[src/rtl/lram_rom_arb_pkg.sv]
// Shared types and constants for the LUTRAM ROM round-robin arbiter.
package lram_rom_arb_pkg;
    typedef enum logic {
        ARB    = 1'b0,
        LOCKED = 1'b1
    } arb_state_t;

    localparam int MAX_NREQ = 4;
    // Wide enough to index MAX_NREQ requesters
    localparam int PTR_W    = 2;
endpackage

[src/rtl/lram_rom_arb_rr_pick.sv]
// Combinational round-robin picker: first valid requester at or after ptr, wrapping.
module rr_pick
    import lram_rom_arb_pkg::*;
#(
    parameter int NREQ = 2
) (
    input  logic [NREQ-1:0]  valid,
    input  logic [PTR_W-1:0] ptr,
    output logic [NREQ-1:0]  grant,
    output logic [PTR_W-1:0] index
);
    logic found_s;

    // Visit positions ptr, ptr+1, ... mod NREQ and latch the first valid one.
    always_comb begin
        grant   = '0;
        index   = '0;
        found_s = 1'b0;
        for (int k = 0; k < NREQ; k++) begin
            for (int i = 0; i < NREQ; i++) begin
                if (!found_s && valid[i] && (i == (int'(ptr) + k) % NREQ)) begin
                    grant[i] = 1'b1;
                    index    = PTR_W'(i);
                    found_s  = 1'b1;
                end else begin
                    found_s  = found_s;
                end
            end
        end
    end
endmodule

[src/rtl/lram_rom_arb.sv]
// Round-robin arbiter sharing one LUTRAM ROM read port, with lockable bursts
// and a fixed-latency tag pipeline that returns one-hot tagged read data.
module lram_rom_arb
    import lram_rom_arb_pkg::*;
#(
    parameter int NREQ   = 2,
    parameter int AW     = 3,
    parameter int DW     = 8,
    parameter int RD_LAT = 0
) (
    input  logic              clock,
    input  logic              reset,
    input  logic [NREQ-1:0]   req_valid,
    input  logic [NREQ-1:0]   req_lock,
    input  logic [NREQ*AW-1:0] req_addr,
    output logic [NREQ-1:0]   req_ready,
    output logic [AW-1:0]     rom_addr,
    input  logic [DW-1:0]     rom_data,
    output logic [NREQ-1:0]   rsp_valid,
    output logic [DW-1:0]     rsp_data
);
    arb_state_t       state_r;
    logic [PTR_W-1:0] ptr_r;
    logic [PTR_W-1:0] owner_r;
    logic [NREQ-1:0]  tag_r [RD_LAT+1];

    logic [NREQ-1:0]  pick_grant_s;
    logic [PTR_W-1:0] pick_idx_s;
    logic [NREQ-1:0]  ready_s;
    logic [PTR_W-1:0] win_idx_s;
    logic [PTR_W-1:0] ptr_next_s;
    logic             lock_s;
    logic             accept_s;
    logic [AW-1:0]    sel_addr_s;

    rr_pick #(.NREQ(NREQ)) u_pick (
        .valid (req_valid),
        .ptr   (ptr_r),
        .grant (pick_grant_s),
        .index (pick_idx_s)
    );

    // Grant selection: picker result when arbitrating, owner-only when locked.
    always_comb begin
        ready_s    = '0;
        win_idx_s  = '0;
        lock_s     = 1'b0;
        sel_addr_s = '0;
        case (state_r)
            ARB: begin
                ready_s   = pick_grant_s;
                win_idx_s = pick_idx_s;
            end
            LOCKED: begin
                win_idx_s = owner_r;
                for (int i = 0; i < NREQ; i++) begin
                    ready_s[i] = req_valid[i] & (owner_r == PTR_W'(i));
                end
            end
            default: begin
                ready_s   = '0;
                win_idx_s = '0;
            end
        endcase
        for (int i = 0; i < NREQ; i++) begin
            lock_s     = lock_s | (req_lock[i] & (win_idx_s == PTR_W'(i)));
            sel_addr_s = sel_addr_s | ({AW{ready_s[i]}} & req_addr[i*AW +: AW]);
        end
        accept_s   = |ready_s;
        ptr_next_s = (win_idx_s == PTR_W'(NREQ - 1)) ? '0 : win_idx_s + PTR_W'(1);
    end

    assign req_ready = ready_s;

    // Arbitration state, rotation pointer and lock owner.
    always_ff @(posedge clock or posedge reset) begin
        if (reset) begin
            state_r <= ARB;
            ptr_r   <= '0;
            owner_r <= '0;
        end else begin
            case (state_r)
                ARB: begin
                    if (accept_s) begin
                        ptr_r <= ptr_next_s;
                        if (lock_s) begin
                            state_r <= LOCKED;
                            owner_r <= win_idx_s;
                        end
                    end
                end
                LOCKED: begin
                    // Leaving needs only lock low: with valid high that is the final beat
                    if (!lock_s) begin
                        state_r <= ARB;
                    end
                end
                default: state_r <= ARB;
            endcase
        end
    end

    // ROM address, tag pipeline and registered response.
    always_ff @(posedge clock or posedge reset) begin
        if (reset) begin
            rom_addr  <= '0;
            rsp_valid <= '0;
            rsp_data  <= '0;
            for (int i = 0; i <= RD_LAT; i++) begin
                tag_r[i] <= '0;
            end
        end else begin
            if (accept_s) begin
                rom_addr <= sel_addr_s;
            end
            tag_r[0] <= ready_s;
            for (int i = 1; i <= RD_LAT; i++) begin
                tag_r[i] <= tag_r[i-1];
            end
            rsp_valid <= tag_r[RD_LAT];
            if (|tag_r[RD_LAT]) begin
                rsp_data <= rom_data;
            end
        end
    end
endmodule

[config.mk]
export PLATFORM = ihp-sg13g2
export DESIGN_NAME = lram_rom_arb
export DESIGN_NICKNAME = d
export VERILOG_FILES = /design/src/rtl/lram_rom_arb_pkg.sv /design/src/rtl/lram_rom_arb_rr_pick.sv /design/src/rtl/lram_rom_arb.sv
export SDC_FILE = /design/constraint.sdc
export NUM_CORES = 1
export LEC_CHECK = 0
export ABC_AREA = 1
export BUFFER_PORTS_ARGS = -buffer_cell sg13g2_buf_2
export CAP_MARGIN = 20
export CELL_PAD_IN_SITES_DETAIL_PLACEMENT = 2
export CELL_PAD_IN_SITES_GLOBAL_PLACEMENT = 2
export CORE_MARGIN = 20
export CORE_UTILIZATION = 31
export DETAILED_ROUTE_END_ITERATION = 16
export PLACE_DENSITY = 0.82
export SKIP_CTS_REPAIR_TIMING = 1
export SLEW_MARGIN = 10
export SYNTH_ARGS = -nofsm -noshare
export SYNTH_HDL_FRONTEND = slang
export SYNTH_SLANG_ARGS = --single-unit
[constraint.sdc]
create_clock -name clock -period 1 [get_ports clock]
set_input_delay 0.2 -clock clock [delete_from_list [all_inputs] [get_ports clock]]
set_output_delay 0.2 -clock clock [all_outputs]
set_load 0.05 [all_outputs]
---- After elaboration in Yosys (flattened, before gate mapping) ----
Cells that the tools add are included.
Widths: inputs -> output; s select.
storage, ports and cells
  flip-flop bits (word level) ............. 19
  input bits .............................. 20
  output and inout port bits .............. 15
  word-level logic and storage cells ...... 55
cells by class
  $add $sub $neg .......................... 2
  eq/ne operators ......................... 3
  multiplexer cells ....................... 15
  bitwise logic cells ..................... 10
  reduce and logical (&&, ||, !) cells .... 18
operator list
  cell                 count
  $logic_not 32->1     2
  $mux 1               12
  $pmux 2 s2           2
  $logic_and 1x1->1    7
  $and 3x3->3          2
  $and 1x1->1          4
  $eq 2x1->1 const B   2
  $logic_not 2->1      2
  $reduce_or 2->1      2
  $logic_not 1->1      3
  $or 3x3->3           1
  $reduce_and 3->1     1
  $add 1x1->1 const B  2
  $eq 2x2->1 const A   1
  $pmux 1 s2           1
  $reduce_and 2->1     1
  $and 1x1->1 const A  1
  $not 1->1            1
  $or 1x1->1           1

---- Logic depth before layout (Yosys ltp) ----
Gate-level depths: netlist of the first run.
  word-level depth ........................ 22
  gate-level depth with buffers ........... 10
  depth with buffers taken out ............ 10

---- By module ----
Synthesis of the first run repeated with hierarchy kept, for this count alone.
unflattened totals
  cell total of the unflattened synthesis .. 84
  area total of the unflattened synthesis .. 1620.1 um2
by module, submodules not included
  module        times used  cells an instance  area an instance (um2)  sequential area each (um2)
  lram_rom_arb  1           76                 1543.9                  979.8
  rr_pick       1           8                  76.2                    0.0

---- Least setup slack after synthesis of the first run ----
OpenSTA, ideal clock, no wires.
  path kind ............................... register to register
  start ................................... register state_r
  end ..................................... register rom_addr[0]
  setup time .............................. 128 ps
  arrival ................................. 794 ps
  required time ........................... 872 ps
  path slack .............................. 78 ps
  cell stages (with the launch flop) ...... 9
  path buffers ............................ 0
  clock period less this slack ............ 922 ps
  path through ............................ dfrbpq_1 > inv_2 > nand2_2 > inv_2 > nand2_1 > nand2_2 > inv_1 > a22oi_1 > o21ai_1
on the way
  longest elaborated chain between the ends .. 4
  elaborated cells on any way between the ends .. 6
  classes of those cells .................. 1 x mux; 4 x bitwise; 1 x reduce/logical
RTL lines
  element                 line                 text
  start, declared         lram_rom_arb.sv:22   arb_state_t state_r;
  start signal, assigned  lram_rom_arb.sv:78   state_r <= ARB;
  start signal, assigned  lram_rom_arb.sv:87   state_r <= LOCKED;
  start signal, assigned  lram_rom_arb.sv:95   state_r <= ARB;
  $not 1->1               lram_rom_arb.sv:49   case (state_r)
  $pmux 2 s2 *            lram_rom_arb.sv:49
  net req_ready[0]        lram_rom_arb.sv:16   output logic [NREQ-1:0] req_ready,
  $and 3x3->3             lram_rom_arb.sv:67   sel_addr_s = sel_addr_s | ({AW{ready_s[i]}} & req_addr[i*AW +: AW]);
  $or 3x3->3              lram_rom_arb.sv:67
  end signal, assigned    lram_rom_arb.sv:114  rom_addr <= sel_addr_s;
  end, declared           lram_rom_arb.sv:17   output logic [AW-1:0] rom_addr,
The timed path passes the listed nets; every way through them passes the cells marked *.
A chain may end at the register's enable or synchronous reset.

---- Worst setup path in the final report of the first run ----
  start ................................... register ptr_r[0]
  end ..................................... output req_ready[1]
on the way
  longest elaborated chain between the ends .. 16
  elaborated cells on any way between the ends .. 21
  classes of those cells .................. 1 x add/sub; 1 x eq/ne; 6 x mux; 1 x bitwise; 12 x reduce/logical
RTL lines
  element                          line                        text
  start, declared                  lram_rom_arb.sv:23          logic [PTR_W-1:0] ptr_r;
  start signal, assigned           lram_rom_arb.sv:85          ptr_r <= ptr_next_s;
  $logic_not 32->1                 lram_rom_arb_rr_pick.sv:21  if (!found_s && valid[i] && (i == (int'(ptr) + k) % NREQ)) begin
  $logic_and 1x1->1                lram_rom_arb_rr_pick.sv:21
  $mux 1                           lram_rom_arb_rr_pick.sv:21
  $logic_not 1->1                  lram_rom_arb_rr_pick.sv:21
  $logic_and 1x1->1 (2 in series)  lram_rom_arb_rr_pick.sv:21
  $mux 1                           lram_rom_arb_rr_pick.sv:21
  $logic_not 1->1                  lram_rom_arb_rr_pick.sv:21
  $logic_and 1x1->1 (2 in series)  lram_rom_arb_rr_pick.sv:21
  $mux 1                           lram_rom_arb_rr_pick.sv:21
  $logic_not 1->1                  lram_rom_arb_rr_pick.sv:21
  $logic_and 1x1->1 (2 in series)  lram_rom_arb_rr_pick.sv:21
  $mux 1 *                         lram_rom_arb_rr_pick.sv:21
  $pmux 2 s2 *                     lram_rom_arb.sv:49
  end, declared                    lram_rom_arb.sv:16
Mark *: on every way between the ends. The rest lies on a longest branch, timed or not.

==> results of run 1 <==
routing by layer:
metal / vias up / track usage / share of wire
Metal1: 350 / - / -
Metal2: 285 / 0.111 / 0.58
Metal3: 0 / 0.0634 / 0.42
Metal4: 0 / 0 / 0
Metal5: - / 0 / 0
placed cells by master (no fill, tap or decap), types with 2 or more instances in the layout:
cell type / synthesis / layout
nand3_1: 2 / 2
nor2b_1: 2 / 2
inv_1: 6 / 5
inv_2: 3 / 4
nand2_1: 8 / 5
o21ai_1: 4 / 4
dfrbpq_1: 19 / 16
buf_8: 0 / 2
nand2_2: 7 / 10
buf_2: 0 / 37
mux2_1: 8 / 8
dfrbpq_2: 0 / 3
buf_1: 0 / 10
nor2_1: 2 / 2
a22oi_1: 3 / 3
nor2_2: 4 / 4
metrics by stage:
stage	cell area (um^2)	setup slack (ns)	power [mW]
finish	1960	-0.0100	3.03
global route	1960	-0.0728	3.18
CTS	1860	-0.169	2.95
detailed placement	1810	0.0263	2.69
global placement	1810	0.0637	2.64
floorplan	1470	0.0782	2.33
cells by family (layout without fill, tap and decap cells):
logic type             Yosys count  after routing
DFF                             19             19
and+or+nand+nor                 27             27
buffers and inverters            9             59
AOI/OAI and AO/OA                9              9
muxes                            8              8
cell type report:
type	instances	share of cell area
flip-flops and latches	19	0.478
multi-input cells	44	0.255
repair buffers	44	0.209
inverters	9	0.0315
clock buffers	5	0.0232
clock inverters	1	0.00278
how the worst max path moves through the flow:
stage	from	to	slack, ns	cells after the start
4_1_cts	state_r	req_ready[1]	-0.17	5
3_3_place_gp	req_valid[0]	req_ready[1]	0.06	6
2_1_floorplan	state_r	rom_addr[0]	0.08	8
3_5_place_dp	req_valid[0]	req_ready[1]	0.03	6
6_report	ptr_r[0]	req_ready[1]	-0.01	5
5_1_grt	state_r	req_ready[0]	-0.07	6
state kept, by name, indices dropped and copies added, names as in the netlist:
name / flops
rom_addr: 3
tag_r: 2
rsp_data: 8
state_r: 1
ptr_r: 1
rsp_valid: 2
owner_r: 2
power breakdown:
part	internal (mW)	switching [mW]
sequential	1.44	0.113
clock	0.103	0.163
combinational	0.426	0.784
total	1.97	1.06
==> impl_metrics.py, run 1 <==
metrics = {
    "global_routing": {
        "grt_max_degree": 9,
        "grt_pass1_vias": 718,
        "grt-ovfl-total": 0,
        "antenna_found_initial": 0,
        "grt_pass1_wl_um": 5290,
        "grtUsageTotal": 0.0421,
    },
    "timing": {
        "fin_crit_ns": 1.01,
        "finClkSkew_ns": 0.00269,
        "maxSlewHeadroom": 0.902,
        "holdWs_ns": 0.201,
        "fin_crit_sh": 1.01,
        "fmaxAchievable_mhz": 990,
        "tns_ns": -0.0100,
        "drv_fanout": 0,
        "tightest_slew_ns": 0.245,
        "drv_slew": 0,
        "rsz0062_at_grt": "true",
        "setup_viol_count_final": 1,
        "hold_viol": 0,
        "layout_setup_ws_ns": -0.0100,
    },
    "worst_setup_path": {
        "cpMaxStageDelayCell": "dfrbpq_2",
        "cp_max_fo": 5,
        "startpoint_type": "flip-flop",
        "r2r_slack_ns": 0.04,
        "critPathBufInv": 2,
        "cp.arrival_ns": 0.81,
        "critPathCaptureType": "output port",
        "path_cells": "nor2b_1, nor2_2, nor2_2, inv_4, buf_8",
        "r2r_start": "state_r",
        "cp_top_family": "simple AND/OR/NAND/NOR gates",
        "crit_type": "flip-flop to output port",
        "critPathMostFrequentCell": "nor2_2",
        "r2r-end": "owner_r[1]",
        "crit_required_ns": 0.80,
        "reg2regPathDepth": 8,
        "max_stage_delay_ns": 0.21,
    },
    "floorplan": {
        "core_um2": 4410,
        "die_w_um": 109,
        "die_area_um2": 11900,
        "die_h_um": 109,
        "design.portCount": 35,
        "row_count": 17,
        "initial_core_util": 0.334,
        "n_tap_cell": 0,
    },
    "routing": {
        "wirelength_um": 3440,
        "drtIter0Drc": 19,
        "metal4_length_um": 0,
        "final_antenna_net_count": 0,
        "avgRoutedWirePerCell_um": 28.2,
        "route.metal3.wl_um": 1430,
        "num_vias": 635,
        "wl_metal2_um": 2010,
        "drc_errors": 0,
        "viasPerCell": 5.20,
        "dr.pass1.iters": 4,
    },
    "synth": {
        "synth_top_area_share": 0.632,
        "synth_xor_area_frac": 0,
        "synth_nets": 92,
        "yosys_warnings": 1,
        "yosysMostFrequentCell": "dfrbpq_1",
        "ys_seq_elements": 19,
        "ys_types": 16,
        "netlist_instances": 72,
        "synthTopCellsByCount": "dfrbpq_1 (19), mux2_1 (8), nand2_1 (8)",
        "netlist_top_cells_area": "dfrbpq_1 (63%), mux2_1 (9.9%), nand2_2 (5.2%), nand2_1 (3.9%), nor2_2 (3.0%)",
        "synthMuxAreaShare": 0.0985,
        "netlist_area_um2": 1470,
        "seq_area_frac_synth": 0.632,
        "synthSimpleGateAreaFrac": 0.170,
        "synth_comb_area_leader": "simple AND/OR/NAND/NOR gates",
        "avgSynthCellArea_um2": 20.5,
        "synth_top_area_cell": "dfrbpq_1",
        "ys.flop_type": "dfrbpq_1",
        "synth-compound-area-share": 0.0627,
    },
    "final_layout": {
        "n_fill_cell": 301,
        "final_nets": 143,
        "multi_input_area_um2": 499,
        "area_delta_synth_final_pct": 32.9,
        "antenna_cells": 0,
        "final_cells": 122,
        "regArea_um2": 936,
        "drive_gt1_frac": 0.516,
        "finish.utilization": 0.444,
    },
    "placement": {
        "dp_cells": 110,
        "hpwl_um": 2780,
        "port_buffers": 34,
        "gp_congestion": 0.559,
    },
    "cts": {
        "clk_latency_ns": 0.19,
        "cts_buffers": 5,
        "clkTransAtPathRegs_ns": 0.06,
        "cts_sinks": 19,
        "cts_tree": "built",
        "cts_root_buf": "buf_2",
        "cts_buffer_depth": 2,
        "cts-htree-levels": 2,
    },
    "hold_path": {
        "hold_end": "rsp_data[2]",
        "min_path_cells": 2,
        "hold_path.startpoint": "rom_data[2]",
        "hold_path_class": "primary input to flip-flop",
    },
    "power": {
        "vdd_ir_drop_max_mv": 6.96,
        "powerDensity_nw_per_um2": 1550,
        "p_leak_nw": 159,
    },
    "outcome": {
        "violations": "setup timing",
        "outcome": "complete, but fails checks",
    },
    "flow_run": {
        "maxCapViolCount": 0,
    },
}
No activity file was read; power rests on OpenSTA's default activity.
==> run 2: changes to the inputs <==
--- a/config.mk
+++ b/config.mk
@@ -10,12 +10,13 @@
 export CAP_MARGIN = 20
 export CELL_PAD_IN_SITES_DETAIL_PLACEMENT = 2
 export CELL_PAD_IN_SITES_GLOBAL_PLACEMENT = 2
-export CORE_MARGIN = 20
-export CORE_UTILIZATION = 31
+export CORE_MARGIN = 22
+export CORE_UTILIZATION = 32
 export DETAILED_ROUTE_END_ITERATION = 16
-export PLACE_DENSITY = 0.82
+export PLACE_DENSITY = 0.83
 export SKIP_CTS_REPAIR_TIMING = 1
-export SLEW_MARGIN = 10
+export SLEW_MARGIN = 30
 export SYNTH_ARGS = -nofsm -noshare
 export SYNTH_HDL_FRONTEND = slang
+export SYNTH_HIERARCHICAL = 1
 export SYNTH_SLANG_ARGS = --single-unit
==> run 2 against run 1 <==
Effect of this change: the flow still finishes with violations (setup timing); clock power rose by 3%; area after synthesis rose by 4.9%; cell count rose by 8.2%; synthesized cell count rose by 11%; first-iteration DRC count rose by 68%; design area rose by 5.7%; utilization fell by 0.36 points; non-clock buffer count rose by 4; clock skew rose by 0.0023 ns; hold slack got worse by 0.011 ns; die area rose by 8.6%; total power rose by 1.1%; critical path type unchanged; highest routed layer is now Metal4.
==> impl_metrics.py, run 2 <==
metrics = {
    "final_layout": {
        "area_delta_synth_final_pct": 33.9,
        "largest_register_ffs": 8,
        "regMostFlops": "rsp_data",
        "n_fill_cell": 315,
        "final_nets": 153,
        "drive_gt1_frac": 0.500,
        "antenna_cells": 0,
        "top_regs": "rsp_data (8), rom_addr (3)",
        "final_cell_mix": "buf_2 (38), dfrbpq_1 (17), buf_1 (11), mux2_1 (8), nand2_1 (8)",
        "layout_commonest_cell": "buf_2",
        "final_cells": 132,
    },
    "worst_setup_path": {
        "cp_max_fo": 6,
        "critPathBufInv": 2,
        "crit_required_ns": 0.80,
        "max_stage_delay_ns": 0.24,
        "cp_top_family": "simple AND/OR/NAND/NOR gates",
        "r2r_slack_ns": -0.02,
        "path_cells": "nand2_2, nor2_1, nor2b_2, inv_2, buf_8",
        "critPathCaptureType": "output port",
        "cpMaxStageDelayCell": "dfrbpq_2",
        "startpoint_type": "flip-flop",
        "cp.arrival_ns": 0.87,
        "crit_type": "flip-flop to output port",
    },
    "timing": {
        "layout_setup_ws_ns": -0.0735,
        "tns_ns": -0.144,
        "hold_viol": 0,
        "setup_viol_count_final": 3,
        "drv_fanout": 0,
        "fin_crit_ns": 1.07,
        "finClkSkew_ns": 0.00495,
        "drv_slew": 0,
        "tightest_slew_ns": 0.227,
        "rsz0062_at_grt": "true",
        "fin_crit_sh": 1.07,
        "maxSlewHeadroom": 0.909,
        "fmaxAchievable_mhz": 932,
    },
    "global_routing": {
        "grtUsageTotal": 0.0387,
        "grt_pass1_vias": 745,
        "grt-ovfl-total": 0,
        "grt_max_degree": 9,
        "grt_pass1_wl_um": 5140,
        "antenna_found_initial": 0,
    },
    "hold_path": {
        "hold_path_class": "primary input to flip-flop",
    },
    "cts": {
        "clk_latency_ns": 0.20,
        "cts_tree": "built",
        "cts-htree-levels": 2,
        "cts_root_buf": "buf_2",
        "cts_buffer_depth": 2,
        "cts_sinks": 19,
        "clkTransAtPathRegs_ns": 0.06,
        "cts_buffers": 5,
    },
    "floorplan": {
        "die_h_um": 114,
        "die_w_um": 114,
        "die_area_um2": 12900,
        "n_tap_cell": 0,
        "row_count": 18,
        "design.portCount": 35,
        "core_um2": 4700,
        "initial_core_util": 0.329,
    },
    "routing": {
        "drc_errors": 0,
        "num_vias": 722,
        "wirelength_um": 3780,
        "drtIter0Drc": 32,
        "avgRoutedWirePerCell_um": 28.7,
        "viasPerCell": 5.47,
        "dr.pass1.iters": 4,
        "final_antenna_net_count": 0,
    },
    "synth": {
        "netlist_instances": 80,
        "avgSynthCellArea_um2": 19.3,
        "netlist_area_um2": 1550,
        "synth_nets": 100,
        "yosys_warnings": 4,
    },
    "placement": {
        "port_buffers": 34,
        "gp_congestion": 0.500,
        "hpwl_um": 2850,
        "dp_cells": 116,
    },
    "outcome": {
        "outcome": "complete, but fails checks",
        "violations": "setup timing",
    },
    "power": {
        "p_total_mw": 3.06,
        "p_leak_nw": 173,
        "vdd_ir_drop_max_mv": 12.8,
        "powerDensity_nw_per_um2": 1480,
    },
    "flow_run": {
        "maxCapViolCount": 0,
    },
}
-- run 2: metrics by stage --
stage	instance area [um^2]	util	setup slack (ns)	hold slack (ns)
CTS	1950	0.415	-0.205	0.189
floorplan	1550	-	0.0440	0.202
detailed placement	1900	0.404	-0.00238	0.208
finish	2070	0.440	-0.0735	0.190
global route	2070	0.440	-0.152	0.179
global placement	1900	0.404	0.0350	0.203
-- run 2: report_power, final --
part / switching (mW) / internal (mW)
clock: 0.169 / 0.103
sequential: 0.118 / 1.43
combinational: 0.791 / 0.454
-- run 2: worst paths after layout --
check,from,cells past startpoint,to
worst max-delay path,state_r,5,req_ready[1]
worst min-delay path,rom_data[1],2,rsp_data[1]
worst max register to register,ptr_r[0],8,ptr_r[0]
worst min register to register,tag_r[0],0,rsp_valid[0]
max in group asynchronous,reset,3,rom_addr[2]
min in group asynchronous,reset,2,rsp_data[7]
-- run 2: layer usage --
layer / up-vias / routed length (um) / track usage
Metal1: 374 / - / -
Metal2: 344 / 2370 / 0.111
Metal3: 4 / 1400 / 0.0516
Metal4: 0 / 8 / 0
Metal5: - / 0 / 0
-- run 2: area by class of cell --
class,instances,area [um^2],area share
Clock buffer,5,45.4,0.0219
Clock inverter,1,5.44,0.00263
Inverter,13,90.7,0.0438
Multi-Input combinational cell,45,513,0.248
Sequential cell,19,934,0.451
Tie cell,1,7.26,0.00351
Timing Repair Buffer,48,474,0.229
==> run 3: changes to the inputs <==
--- a/config.mk
+++ b/config.mk
@@ -20,3 +20,4 @@
 export SYNTH_HDL_FRONTEND = slang
 export SYNTH_HIERARCHICAL = 1
 export SYNTH_SLANG_ARGS = --single-unit
+export TNS_END_PERCENT = 1
==> run 3 against run 2 <==
Effect of this change: the flow still finishes with violations (setup timing); critical path depth did not move; combinational power about the same; total power down 0.77%; die area did not move; cell count fell by 0.76%; maximum frequency is 0.62% higher; sequential share of layout area is 0.28 points higher; utilization fell by 0.27 points; global-route usage unchanged; critical endpoint unchanged.
==> impl_metrics.py, run 3 (synthesized netlist as in run 2, its figures left out) <==
metrics = {
    "outcome": {
        "outcome": "complete, but fails checks",
        "violations": "setup timing",
    },
    "worst_setup_path": {
        "critPathCaptureType": "output port",
        "r2r_slack_ns": 0.01,
        "cpMaxStageDelayCell": "dfrbpq_2",
        "reg2regPathDepth": 9,
        "max_stage_delay_ns": 0.24,
        "path_cells": "nand2_2, nor2_1, nor2b_2, inv_2, buf_8",
        "crit_required_ns": 0.80,
        "r2r-end": "ptr_r[0]",
        "startpoint_type": "flip-flop",
        "crit_type": "flip-flop to output port",
        "r2r_start": "ptr_r[0]",
        "cp.arrival_ns": 0.87,
        "cp_max_fo": 6,
    },
    "placement": {
        "gp_congestion": 0.500,
        "hpwl_um": 2850,
        "port_buffers": 34,
        "place_ws_ns": -0.00238,
    },
    "global_routing": {
        "grt-ovfl-total": 0,
        "grt_pass1_vias": 745,
        "grt_max_degree": 9,
        "antenna_found_initial": 0,
        "grt_pass1_wl_um": 5140,
        "grtUsageTotal": 0.0387,
    },
    "hold_path": {
        "hold_path_class": "primary input to flip-flop",
        "min_path_cells": 2,
        "hold_path.startpoint": "rom_data[1]",
        "hold_end": "rsp_data[1]",
    },
    "timing": {
        "tightest_slew_ns": 0.228,
        "drv_fanout": 0,
        "fmaxAchievable_mhz": 937,
        "layout_setup_ws_ns": -0.0669,
        "setup_viol_count_final": 2,
        "finClkSkew_ns": 0.00511,
        "drv_slew": 0,
        "rsz0062_at_grt": "true",
        "fin_crit_sh": 1.07,
        "tns_ns": -0.0777,
        "maxSlewHeadroom": 0.909,
        "fin_crit_ns": 1.07,
        "hold_viol": 0,
    },
    "routing": {
        "drtIter0Drc": 31,
        "final_antenna_net_count": 0,
        "num_vias": 696,
        "viasPerCell": 5.31,
        "dr.pass1.iters": 4,
        "avgRoutedWirePerCell_um": 28.1,
        "drc_errors": 0,
        "wirelength_um": 3680,
    },
    "final_layout": {
        "final_nets": 152,
        "top_regs": "rsp_data (8), rom_addr (3)",
        "regMostFlops": "rsp_data",
        "n_fill_cell": 317,
        "largest_register_ffs": 8,
        "final_cell_mix": "buf_2 (37), dfrbpq_1 (17), buf_1 (11), nand2_1 (9), mux2_1 (8)",
        "antenna_cells": 0,
        "drive_gt1_frac": 0.489,
        "area_delta_synth_final_pct": 33.1,
        "layout_commonest_cell": "buf_2",
    },
    "power": {
        "p_leak_nw": 174,
        "vdd_ir_drop_max_mv": 12.9,
        "p_int_mw": 1.97,
        "powerDensity_nw_per_um2": 1480,
        "power_frac_comb": 0.401,
        "pwr-share-seq": 0.509,
        "switching_share": 0.350,
        "p_clk_frac": 0.090,
        "p_sw_mw": 1.06,
    },
    "cts": {
        "clk_latency_ns": 0.20,
        "cts_root_buf": "buf_2",
        "cts_tree": "built",
        "cts-htree-levels": 2,
        "cts_buffers": 5,
        "clkTransAtPathRegs_ns": 0.06,
        "cts_sinks": 19,
        "cts_buffer_depth": 2,
    },
    "floorplan": {
        "core_um2": 4700,
        "initial_core_util": 0.329,
        "die_w_um": 114,
        "die_h_um": 114,
        "design.portCount": 35,
        "row_count": 18,
        "die_area_um2": 12900,
        "n_tap_cell": 0,
    },
    "flow_run": {
        "maxCapViolCount": 0,
    },
}
run 3: changes by cell type in the layout (fill, tap and decap cells not counted), sizes merged:
cell  change
buf       -1
run 3: cell type report:
cell class | instances | area [um^2] | share of cell area
sequential | 19 | 934 | 0.454
clock buffer | 5 | 45.4 | 0.0220
multi-input combinational | 45 | 510 | 0.248
clock inverter | 1 | 5.44 | 0.00265
inverter | 13 | 90.7 | 0.0441
tie | 1 | 7.26 | 0.00353
timing repair buffer | 47 | 464 | 0.226
run 3: metal layers:
metal | up-vias | routed length, um | global-route usage
Metal2 | 320 | 2310 | 0.111
Metal3 | 5 | 1360 | 0.0516
Metal4 | 0 | 19 | 0
Metal1 | 371 | - | -
Metal5 | - | 0 | 0
run 3: worst max-delay path by stage:
stage                        end  depth (start not counted)    startpoint  slack [ns]
global placement    req_ready[1]                          7  req_valid[1]        0.03
detailed placement   rom_addr[0]                          8  req_valid[0]      -0.002
CTS                 req_ready[0]                          5       state_r       -0.21
global route        req_ready[1]                          5    owner_r[0]       -0.15
finish              req_ready[1]                          5       state_r       -0.07
floorplan            rom_addr[0]                          6       state_r        0.04
run 3: stage by stage:
stage	power (mW)	cell area, um^2	hold slack (ns)	instances	util
6_report	3.04	2060	0.189	131	0.438
5_1_grt	3.18	2060	0.179	131	0.438
4_1_cts	2.96	1950	0.189	122	0.415
3_5_place_dp	2.69	1900	0.208	116	0.404
3_3_place_gp	2.65	1900	0.203	116	0.404
2_1_floorplan	2.33	1550	0.202	80	-
run 3: critical path: cells and delay by family (launching register included):
kind                   cells  cell delay, ns
buffers and inverters      2            0.15
DFF                        1            0.24
and+or+nand+nor            3            0.27
run 3: power groups by stage:
stage	Clock, mW	Combinational, mW	Sequential, mW
floorplan	0	0.430	1.90
global placement	0	1.10	1.55
detailed placement	0	1.13	1.56
CTS	0.279	1.14	1.55
global route	0.306	1.31	1.57
finish	0.273	1.22	1.55
